`src/rtl/operand_fetch_ctrl.sv`:
```
// Operand fetch sequencer: steps the single shared register-file read port
// through the left and right operand reads, then pulses done.
// Ports:
//   clock, reset (async, active-high), run (global enable; low freezes all state)
//   req_valid/req_ready/req_lsel/req_rsel/req_lneed/req_rneed : fetch request from decode
//   rd_addr : register-file read address; c11/c12 : left/right input-register load strobes
//   busy (state != IDLE), done (one-cycle pulse), fetch_count (completed fetches, wraps)
module operand_fetch_ctrl #(
    parameter int ADDR_W = 2,
    parameter int CNT_W  = 8
) (
    input  logic              clock,
    input  logic              reset,
    input  logic              run,
    input  logic              req_valid,
    output logic              req_ready,
    input  logic [ADDR_W-1:0] req_lsel,
    input  logic [ADDR_W-1:0] req_rsel,
    input  logic              req_lneed,
    input  logic              req_rneed,
    output logic [ADDR_W-1:0] rd_addr,
    output logic              c11,
    output logic              c12,
    output logic              busy,
    output logic              done,
    output logic [CNT_W-1:0]  fetch_count
);

    typedef enum logic [1:0] {
        IDLE   = 2'd0,
        READ_L = 2'd1,
        READ_R = 2'd2,
        DONE   = 2'd3
    } state_t;

    state_t            state;
    state_t            state_nxt;
    logic [ADDR_W-1:0] lsel_q;
    logic [ADDR_W-1:0] rsel_q;
    logic              lneed_q;
    logic              rneed_q;
    logic              accept;

    assign accept = req_valid && req_ready;
    assign busy   = (state != IDLE);

    always_ff @(posedge clock or posedge reset) begin
        if (reset) begin
            state       <= IDLE;
            lsel_q      <= '0;
            rsel_q      <= '0;
            lneed_q     <= 1'b0;
            rneed_q     <= 1'b0;
            fetch_count <= '0;
        end else begin
            state <= state_nxt;
            if (accept) begin
                lsel_q  <= req_lsel;
                rsel_q  <= req_rsel;
                lneed_q <= req_lneed;
                rneed_q <= req_rneed;
            end
            // A fetch completes on the edge that leaves DONE.
            if (state == DONE && run) begin
                fetch_count <= fetch_count + CNT_W'(1);
            end
        end
    end

    // Outputs decode the state register and are gated by run, so a paused
    // step re-presents its strobe exactly once when run returns. rd_addr is
    // not gated by run so the address stays stable through a pause.
    always_comb begin
        state_nxt = state;
        req_ready = 1'b0;
        rd_addr   = '0;
        c11       = 1'b0;
        c12       = 1'b0;
        done      = 1'b0;
        case (state)
            IDLE: begin
                req_ready = run;
                if (req_valid && run) begin
                    if (req_lneed)      state_nxt = READ_L;
                    else if (req_rneed) state_nxt = READ_R;
                    else                state_nxt = DONE;
                end
            end
            READ_L: begin
                rd_addr = lsel_q;
                // lneed_q is always set in this state; keeps the strobe tied to the request.
                c11     = run && lneed_q;
                if (run) state_nxt = rneed_q ? READ_R : DONE;
            end
            READ_R: begin
                rd_addr = rsel_q;
                c12     = run;
                if (run) state_nxt = DONE;
            end
            DONE: begin
                done = run;
                if (run) state_nxt = IDLE;
            end
            default: state_nxt = IDLE;
        endcase
    end

endmodule

```
`config.mk`:
```
export PLATFORM = ihp-sg13g2
export DESIGN_NAME = operand_fetch_ctrl
export DESIGN_NICKNAME = d
export VERILOG_FILES = /design/src/rtl/operand_fetch_ctrl.sv
export SDC_FILE = /design/constraint.sdc
export NUM_CORES = 1
export LEC_CHECK = 0
export BUFFER_PORTS_ARGS = -buffer_cell sg13g2_buf_4
export CAP_MARGIN = 20
export CORE_AREA = 18 18 81 84
export DETAILED_ROUTE_END_ITERATION = 6
export DIE_AREA = 0 0 99 102
export HOLD_SLACK_MARGIN = 0.15
export PLACE_DENSITY = 0.65
export RECOVER_POWER = 25
export SYNTH_ARGS = -nofsm -noshare
export SYNTH_HDL_FRONTEND = slang
export SYNTH_SLANG_ARGS = --single-unit
```
`constraint.sdc`:
```
create_clock -name clock -period 0.81 [get_ports clock]
set_input_delay 0 -clock clock [delete_from_list [all_inputs] [get_ports clock]]
set_output_delay 0 -clock clock [all_outputs]
set_load 0.02 [all_outputs]
```
== After elaboration in Yosys (flattened, before gate mapping) ==
Index checks and enable logic that the tools add are counted.
Storage, ports and cells
  register bits: 16
  input port bits: 10
  output and inout bits: 15
  logic and storage cells: 34
Operators by class
  add/sub/neg operators: 1
  equality and inequality tests: 7
  multiplexer cells: 13
  reduce and logical (&&, ||, !) cells: 7
Operators with widths (number)
  2-to-1 mux 2 bit: 5
  adder 8 x 1 -> 8 bit, second input constant: 1
  != test 2 bit, second input constant: 4
  case mux 2 bit (4 select lines): 1
  2-to-1 mux 1 bit: 6
  == test 2 bit, second input constant: 2
  logical AND 1 bit: 4
  case mux 2 bit (2 select lines): 1
  AND reduction 4 bit: 1
  == test 2 x 1 -> 1 bit, second input constant: 1
  zero test 2 bit: 1
  nonzero test 2 bit: 1

== Depth between registers and ports, before layout ==
Gate-level depths: netlist of run 1.
  depth after elaboration: 4
  gate-level depth with buffers: 4
  depth with buffers taken out: 3

== Worst setup path after synthesis of run 1 ==
OpenSTA, ideal clock, no wires.
  path type: reg2reg
  start point: register state[0]
  end point: register fetch_count[6]
  library setup time: 0.125 ns
  arrival time: 0.688 ns
  required time: 0.685 ns
  setup slack: -0.003 ns
  cell stages (with the launch flop): 5
  buffers on the path: 1
  period minus slack after synthesis: 0.813 ns
  cells stage by stage: dfrbpq_1 and3_1 buf_8 nand4_1 xnor2_1
On the way
  longest elaborated chain between the ends: 2
RTL lines
  from (decl): RTL line 36  | state_t state;
  from (signal assigned): RTL line 56  | state <= state_nxt;
  == test 2 bit: RTL line 64  | if (state == DONE && run) begin
  logical AND 1 bit: RTL line 64
  to (signal assigned): RTL line 65  | fetch_count <= fetch_count + CNT_W'(1);
  to (decl): RTL line 26  | output logic [CNT_W-1:0] fetch_count
No other way between the ends.
A chain may end at the register's enable or synchronous reset.

== Worst setup path after layout of run 1 ==
  start point: register state[1]
  end point: register fetch_count[7]
Same word-level chain as after synthesis.

==> impl_results.md, run 1 <==
- Slew @ Worst Pin: 0.2348 ns
- Metal3 WL post-DR: 1.226 mm
- Max-fanout violation count: 0
- Root Driver: buf_2
- Kind of end point of the critical path: flip-flop
- Yosys warns: 1
- #FFs+latches synth: 16
- Status: complete, but fails checks
- Worst Path Class, Setup: flip-flop to flip-flop
- Worst-skew pair later-pin latency: 0.19 ns
- Setup Viol. Count Final: 3
- Delay-heaviest family, CP: simple AND/OR/NAND/NOR gates
- ANT cells: 0
- Layout cell share with drive strength beyond 1: 0.3529
- Slowest cell delay on critical path: 0.22 ns
- Worst Path Max Fanout: 5
- Initial drt markers: 18
- Buf/Inv on CP: 1
- Relative slew margins: 0.9064
- Core area: 4010 sq um
- Die Width: 99 um
- Cells along the critical path: and3_2, buf_1, nand4_1, xnor2_1
- Worst VDD drop: 13220 uV
- Violated checks: negative setup slack
- Slowest cell on crit path: dfrbpq_2
- Unrepaired setup endpoints after global routing: true
- Reg area: 787.5 sq um
- Drt via density: 5.034
- Fill count: 231
- Full die area: 10100 sq um
- CTS tree: done
- Crit path DAT: 0.90 ns
- Metal2 wire length: 1.485 mm
- Yosys cell types: 19
- HPWL after detailed placement: 1.929 mm
- Total GRT Usage: 0.04328
- I/O Pins: 25
- Clk_skew: 0.004652 ns
- Syn_nets: 76
- Die height: 102 um
- Synth Cell Area: 1348 sq um
- Static Leak: 138.0 nW
- Pre-CTS WS: 0.003694 ns
- Antenna violations before repair: 0
- Global route overflow: 0
- CTS H-tree lvls: 2
- CP startpoint kind: flip-flop
- CP Data Required Time: 0.88 ns
- First-pass GRT wire length: 4.485 mm
- Row Count: 17
- DRC: 0
- P&R area growth vs syn: 54.64%
- Routed vias: 599
- Routed Metal4 length: 25 um
- Placed Area: 1747 sq um
- Routed WL per cell: 23.00 um
- CTS Buf Count: 5
- Hold WC Path Type: primary input to flip-flop
- Final hold vios: 0
- Finished Cell Area: 2085 sq um
- First-pass iteration count of the detailed router: 4
- Pwr dens: 1562 nW/um^2
- NumNets Final: 128
- Starting Density: 0.3362
- Final worst-path cycle share: 1.028
- Final Critical Period: 0.8326 ns
- Seq/Total Area, Yosys: 0.5815
- Synth Instances: 66
- Largest net degree at the start of global routing: 9
- Vias in the first global route: 665
- Fmax: 1.201 GHz
- Clock sink total: 16
- Longest Clk Path Bufs: 2
- # Max-Cap Violations: 0
- Final worst slack: -0.02260 ns
- Final number of max-transition violations: 0
- Port-buffer cells: 24
- DRT antenna net count: 0
- Routed Wire Length: 2.737 mm
- Placer congestion estimate: 0.5414
- Clk pin slew, worst setup/hold paths: 0.05 ns
- Syn_area_per_cell: 20.43 sq um
- N_taps: 0
- Multi-input logic area: 511.7 sq um
placed cells by master, fill, tap and decap left out:
cell,count
and2_1,4
nand3_1,4
dfrbpq_2,2
nor2b_2,2
buf_4,21
buf_2,6
nor2b_1,1
a22oi_1,2
o21ai_1,3
dlygate4sd2_1,1
nand4_1,2
dlygate4sd3_1,8
dfrbpq_1,14
nand2_1,3
and3_2,2
buf_1,12
nand2b_1,2
xnor2_1,7
nor2_2,1
and4_1,1
mux2_1,6
inv_1,4
a21oi_1,2
inv_2,1
xor2_1,1
buf_8,7
what timing repair did:
action	in CTS	in global routing
endpoints found under the hold margin	8	0
setup buffers	4	0
hold buffers	8	0
pin swaps	3	3
setup endpoints to repair	6	13
gates resized for setup	10	9
final timing paths:
kind | from | endpoint | slack [ns] | cells after the start
max | state[1]$_DFFE_PP0P_ | fetch_count[7]$_DFFE_PP0P_ | -0.02 | 4
min | run | fetch_count[6]$_DFFE_PP0P_ | 0.17 | 4
max reg2reg | state[1]$_DFFE_PP0P_ | fetch_count[7]$_DFFE_PP0P_ | -0.02 | 4
min reg2reg | fetch_count[7]$_DFFE_PP0P_ | fetch_count[7]$_DFFE_PP0P_ | 0.30 | 1
max in group asynchronous | reset | state[0]$_DFFE_PP0P_ | 0.37 | 3
min in group asynchronous | reset | fetch_count[0]$_DFFE_PP0P_ | 0.40 | 3
kinds of logic after synthesis:
family / count (synthesis) / synth area share
and+or+nand+nor: 22 / 0.1575
DFF: 16 / 0.5815
xor gates and xnor gates: 8 / 0.08614
AOI/OAI and AO/OA: 7 / 0.04974
buffers and inverters: 7 / 0.04442
muxes: 6 / 0.08076
metal layers:
layer	vias up	GRT usage	share of wire
Metal4	0	0	0.0091
Metal3	7	0.07246	0.45
Metal2	254	0.1034	0.54
Metal1	338	-	-
Metal5	-	0	0
layout make-up:
cell class | instances | area share
clock buffer | 8 | 0.03220
inverter | 5 | 0.01393
multi-input combinational | 43 | 0.2454
sequential | 16 | 0.3777
timing repair buffer | 47 | 0.3307
sequential cells by signal, indices dropped and copies added (netlist names):
| signal | cells |
|---|---|
| rsel_q | 2 |
| lsel_q | 2 |
| rneed_q | 1 |
| fetch_count | 8 |
| lneed_q | 1 |
| state | 2 |
Yosys cell counts:
cell | number | area share
buf_8 | 1 | 0.017
nand3_1 | 4 | 0.027
and2_1 | 4 | 0.027
inv_1 | 5 | 0.020
mux2_1 | 6 | 0.081
o21ai_1 | 3 | 0.020
nor2b_1 | 3 | 0.020
xor2_1 | 1 | 0.011
buf_2 | 1 | 0.0067
xnor2_1 | 7 | 0.075
nand2b_1 | 2 | 0.013
and4_1 | 1 | 0.011
nand2_1 | 3 | 0.016
a21oi_1 | 2 | 0.013
and3_1 | 2 | 0.019
a22oi_1 | 2 | 0.016
dfrbpq_1 | 16 | 0.58
nand4_1 | 2 | 0.016
nor2_2 | 1 | 0.0081
power breakdown:
group	switching [mW]	internal (mW)	total [mW]
logic	0.518	0.763	1.28
registers	0.124	1.51	1.63
clock network	0.180	0.163	0.343
total	0.821	2.44	3.26
through the flow:
step / setup TNS (ns) / util / hold slack [ns] / instances / power [mW]
2_1_floorplan: 0 / - / 0.09553 / 66 / 2.178
6_report: -0.03992 / 0.5199 / 0.1734 / 119 / 3.257
5_1_grt: -0.5671 / 0.5199 / 0.1669 / 119 / 3.451
4_1_cts: 0 / 0.5054 / 0.1424 / 119 / 3.170
3_3_place_gp: 0 / 0.4357 / 0.1939 / 99 / 2.623
3_5_place_dp: 0 / 0.4357 / 0.1976 / 99 / 2.633
worst reg2reg max path, stage delays in order, from the launching register on:
cell      delay, ns
dfrbpq_2       0.22
and3_2         0.20
buf_1          0.09
nand4_1        0.10
xnor2_1        0.11
Note: power is estimated with default switching activity, not from simulation.
==> run 2: changes to the inputs <==
- RECOVER_POWER: 25 -> not set
==> impl_results.md, run 2 (synthesis gave the netlist of run 1 again) <==
- Core area: 4010 sq um
- Worst Hold Depth: 4
- Pwr dens: 1563 nW/um^2
- Longest Clk Path Bufs: 2
- Clk pin slew, worst setup/hold paths: 0.05 ns
- Root Driver: buf_2
- Worst Path Class, Setup: flip-flop to flip-flop
- I/O Pins: 25
- Clock sink total: 16
- Routed Wire Length: 2.731 mm
- Global route overflow: 0
- # Max-Cap Violations: 0
- Starting Density: 0.3362
- Placer congestion estimate: 0.5414
- Fill count: 231
- HPWL after detailed placement: 1.929 mm
- Setup TNS: -0.03992 ns
- DRT antenna net count: 0
- CTS Buf Count: 5
- Slowest cell delay on critical path: 0.22 ns
- Drt via density: 5.017
- Pre-CTS WS: 0.003694 ns
- Antenna violations before repair: 0
- Clk_skew: 0.004652 ns
- Commonest non-fill, non-tap cell in the layout: buf_4
- Final worst-path cycle share: 1.028
- Post-Place Cells: 99
- CP startpoint kind: flip-flop
- Layout cell share with drive strength beyond 1: 0.3613
- CTS tree: done
- Die Width: 99 um
- NumNets Final: 128
- Relative slew margins: 0.9064
- Slew @ Worst Pin: 0.2348 ns
- Most flop-heavy register: fetch_count
- Most frequent cells in the layout: 22 x buf_4, 14 x dfrbpq_1, 12 x buf_1, 8 x dlygate4sd3_1
- Worst hold path endpoint: fetch_count[6]$_DFFE_PP0P_
- Cells along the critical path: and3_2, buf_1, nand4_1, xnor2_1
- R2R depth: 4
- Port-buffer cells: 24
- ANT cells: 0
- Hold WC Path Type: primary input to flip-flop
- CTS H-tree lvls: 2
- Crit path DAT: 0.90 ns
- Row Count: 17
- Final Critical Period: 0.8326 ns
- Worst R2R Start: state[1]$_DFFE_PP0P_
- Final hold vios: 0
- RR Endpoint: fetch_count[7]$_DFFE_PP0P_
- Full die area: 10100 sq um
- Worst-skew pair later-pin latency: 0.19 ns
- Max-fanout violation count: 0
- Kind of end point of the critical path: flip-flop
- Final worst slack: -0.02260 ns
- CP Data Required Time: 0.88 ns
- Routed vias: 597
- Cell Count, Final, Fillers Out: 119
- Die height: 102 um
- Worst VDD drop: 13220 uV
- Reg2Reg Setup Slack: -0.02 ns
- Total power: 3.257 mW
- Vias in the first global route: 665
- Setup Viol. Count Final: 3
- Routed WL per cell: 22.95 um
- Total GRT Usage: 0.04328
- N_taps: 0
- Worst Path Max Fanout: 5
- Hold Startpoint: run
- P&R area growth vs syn: 54.64%
- Initial drt markers: 18
- Largest net degree at the start of global routing: 9
- Static Leak: 138.1 nW
- Buf/Inv on CP: 1
- Final number of max-transition violations: 0
- Delay-heaviest family, CP: simple AND/OR/NAND/NOR gates
- First-pass GRT wire length: 4.485 mm
- Fmax: 1.201 GHz
- DRC: 0
- Max reg flops: 8
- Unrepaired setup endpoints after global routing: true
- First-pass iteration count of the detailed router: 4
- Violated checks: negative setup slack
- Slowest cell on crit path: dfrbpq_2
- Status: complete, but fails checks
[run 2: metrics by stage]
stage | util | hold slack (ns) | cell area, sq um
2_1_floorplan | - | 0.09553 | 1350
3_3_place_gp | 0.4357 | 0.1939 | 1747
3_5_place_dp | 0.4357 | 0.1976 | 1747
4_1_cts | 0.5054 | 0.1424 | 2027
5_1_grt | 0.5199 | 0.1669 | 2085
6_report | 0.5199 | 0.1734 | 2085
[run 2: how the worst max path moves through the flow]
stage               cells after the start  slack, ns                         end                  startpoint
floorplan                               3       0.01  fetch_count[6]$_DFFE_PP0P_  fetch_count[0]$_DFFE_PP0P_
global placement                        3       0.05  fetch_count[6]$_DFFE_PP0P_        state[1]$_DFFE_PP0P_
detailed placement                      3      0.004  fetch_count[6]$_DFFE_PP0P_        state[1]$_DFFE_PP0P_
CTS                                     5     0.0009                  rd_addr[0]        state[1]$_DFFE_PP0P_
global route                            5      -0.08                  rd_addr[0]        state[1]$_DFFE_PP0P_
finish                                  4      -0.02  fetch_count[7]$_DFFE_PP0P_        state[1]$_DFFE_PP0P_
[run 2: area by class of cell]
class	count	area, sq um	area share
sequential	16	787.5	0.3777
timing repair buffer	47	689.5	0.3307
multi-input combinational	43	511.7	0.2454
clock buffer	8	67.13	0.03220
inverter	5	29.03	0.01393
[run 2: report_power, final]
part | switching, mW | internal (mW)
Clock | 0.180 | 0.163
Sequential | 0.124 | 1.51
Combinational | 0.518 | 0.763
[run 2: metal layers]
layer   wire [um]  part of all wire  GRT usage  vias up
Metal1          -                 -          -      338
Metal2       1483              0.54     0.1034      252
Metal3       1222              0.45    0.07246        7
Metal4         25            0.0092          0        0
Metal5          0                 0          0        -
[run 2: timing repair]
item                                    4_1_cts  5_1_grt
cloned                                        0        0
resized for setup                            10        9
pin swaps                                     3        3
hold endpoints to repair                      8        0
setup buffers                                 4        0
endpoints found under the setup margin        6       13
hold buffers                                  8        0
[run 2: worst min-delay path, cell delays in order]
cell and delay, ns:
buf_4 0.07, and3_2 0.14, nand4_1 0.06, xnor2_1 0.06
==> run 3: changes to the inputs <==
- ABC_AREA: not set -> 1
==> impl_results.md, run 3 <==
- Routed Wire Length: 2.696 mm
- Worst-skew pair later-pin latency: 0.19 ns
- Total power: 3.335 mW
- Yosys top cell by area: dfrbpq_1
- Most flop-heavy register: fetch_count
- ANT cells: 0
- Post-CTS Hold Fix Bufs: 8
- Static Leak: 132.4 nW
- Fin Hold WS: -0.03699 ns
- Fill count: 221
- Slew @ Worst Pin: 0.2343 ns
- Die Width: 99 um
- Placed Area: 1796 sq um
- # Max-Cap Violations: 0
- Syn_area_per_cell: 17.38 sq um
- Layout cell share with drive strength beyond 1: 0.3542
- Yosys warns: 1
- P&R area growth vs syn: 62.52%
- First-pass iteration count of the detailed router: 3
- Die height: 102 um
- Final hold vios: 2
- Global route overflow: 0
- Port-buffer cells: 24
- Final Critical Period: 0.8569 ns
- CTS H-tree lvls: 2
- Final number of max-transition violations: 0
- N_taps: 0
- Largest net degree at the start of global routing: 9
- Metal2 wire length: 1.390 mm
- Synth Instances: 78
- Multi-input logic area: 508.0 sq um
- Seq/Total Area, Yosys: 0.5783
- Drt via density: 4.778
- Worst Path Max Fanout: 7
- Clock sink total: 16
- Pwr dens: 1514 nW/um^2
- HPWL after detailed placement: 1.994 mm
- Crit path DAT: 0.93 ns
- Full die area: 10100 sq um
- NumNets Final: 153
- Synth Flop Type: dfrbpq_1
- Worst Path Class, Setup: flip-flop to flip-flop
- Initial drt markers: 40
- Final worst slack: -0.04694 ns
- Antenna violations before repair: 0
- Starting Density: 0.3380
- Placer congestion estimate: 0.5134
- Reg area: 787.5 sq um
- #FFs+latches synth: 16
- Worst VDD drop: 17560 uV
- Relative slew margins: 0.9065
- CP Data Required Time: 0.88 ns
- Top cell type's share of synthesized area: 0.5783
- Hold WC Path Type: primary input to flip-flop
- Final worst-path cycle share: 1.058
- CTS Buf Count: 5
- Synth Cell Area: 1355 sq um
- Syn_nets: 88
- Violated checks: negative hold slack, negative setup slack
- CP startpoint kind: flip-flop
- Routed vias: 688
- Setup Viol. Count Final: 10
- Clk_skew: 0.004374 ns
- Kind of end point of the critical path: flip-flop
- Most frequent cells after synthesis: 16 x dfrbpq_1, 13 x inv_1, 8 x nand2_1
- Clk pin slew, worst setup/hold paths: 0.06 ns
- Max-fanout violation count: 0
- Most frequent cells in the layout: 22 x buf_1, 22 x buf_4, 14 x dfrbpq_1, 10 x inv_1, 9 x buf_2
- Fmax: 1.167 GHz
- Yosys cell types: 17
- CTS tree: done
- Finished Cell Area: 2203 sq um
- DRC: 0
- Metal3 WL post-DR: 1.299 mm
- Core area: 4010 sq um
- Vias in the first global route: 739
- Routed WL per cell: 18.72 um
- Root Driver: buf_2
- I/O Pins: 25
- DRT antenna net count: 0
- Status: complete, but fails checks
- Unrepaired setup endpoints after global routing: true
- First-pass GRT wire length: 4.399 mm
- Pre-CTS WS: -0.01939 ns
- Longest Clk Path Bufs: 2
- Routed Metal4 length: 6 um
- Total GRT Usage: 0.04172
- Max reg flops: 8
- Area contributors post-synth: dfrbpq_1 58%, xnor2_1 5.4%, inv_1 5.2%
- Count leader, synth: dfrbpq_1
- Row Count: 17
[run 3: worst max-delay path, cell delays in order, from the launching register on]
cell	delay [ns]
dfrbpq_2	0.22
nor2_2	0.08
inv_2	0.04
nor2_2	0.06
nand2_2	0.11
buf_2	0.11
mux2_1	0.12
[run 3: metrics by stage]
step | hold WS (ns) | utilization | setup TNS [ns] | instances
after global placement | 0.1635 | 0.4480 | -0.02060 | 114
final | -0.03699 | 0.5493 | -0.1943 | 144
after CTS | -0.04483 | 0.5285 | -0.1881 | 136
after detailed placement | 0.1650 | 0.4480 | -0.04233 | 114
after floorplan | 0.07385 | - | -0.3544 | 78
after global routing | -0.05369 | 0.5493 | -1.443 | 144
[run 3: area by class of cell]
| class | instances | area share |
|---|---|---|
| Inverter | 14 | 0.04448 |
| Clock buffer | 8 | 0.03048 |
| Sequential cell | 16 | 0.3575 |
| Multi-Input combinational cell | 48 | 0.2306 |
| Timing Repair Buffer | 58 | 0.3369 |
[run 3: power breakdown]
part / internal (mW) / total [mW] / switching [mW]
combinational: 0.742 / 1.37 / 0.632
clock: 0.164 / 0.354 / 0.190
sequential: 1.49 / 1.61 / 0.113
total: 2.40 / 3.33 / 0.935
[run 3: worst paths after layout]
path	start	end	slack (ns)	cells after the start
worst max-delay path	state[1]$_DFFE_PP0P_	rsel_q[1]$_DFFE_PP0P_	-0.05	6
worst min-delay path	run	state[0]$_DFFE_PP0P_	-0.04	2
worst max register to register	state[1]$_DFFE_PP0P_	rsel_q[1]$_DFFE_PP0P_	-0.05	6
worst min register to register	lneed_q$_DFFE_PP0P_	lneed_q$_DFFE_PP0P_	0.30	2
max in group asynchronous	reset	fetch_count[2]$_DFFE_PP0P_	0.51	3
min in group asynchronous	reset	state[1]$_DFFE_PP0P_	0.27	3
[run 3: kinds of logic (layout without fill, tap and decap cells)]
group,after synthesis,count (layout),share of synthesized area
xor+xnor,6,6,0.06426
buf+inv,14,80,0.05756
simple gates,28,28,0.1861
flops,16,16,0.5783
mux,3,3,0.04016
compound gates,11,11,0.07363
[run 3: metal layers]
| metal | GRT usage | up-vias | share of wire |
|---|---|---|---|
| Metal4 | 0 | 0 | 0.0022 |
| Metal2 | 0.09544 | 288 | 0.52 |
| Metal1 | - | 396 | - |
| Metal3 | 0.07321 | 4 | 0.48 |
| Metal5 | 0 | - | 0 |
[run 3: repair_timing]
item                                    in CTS  in global routing
endpoints found under the setup margin      12                 20
setup buffers                                6                  9
endpoints found under the hold margin       12                  3
pin swaps                                    8                  7
gates resized for setup                     12                  7
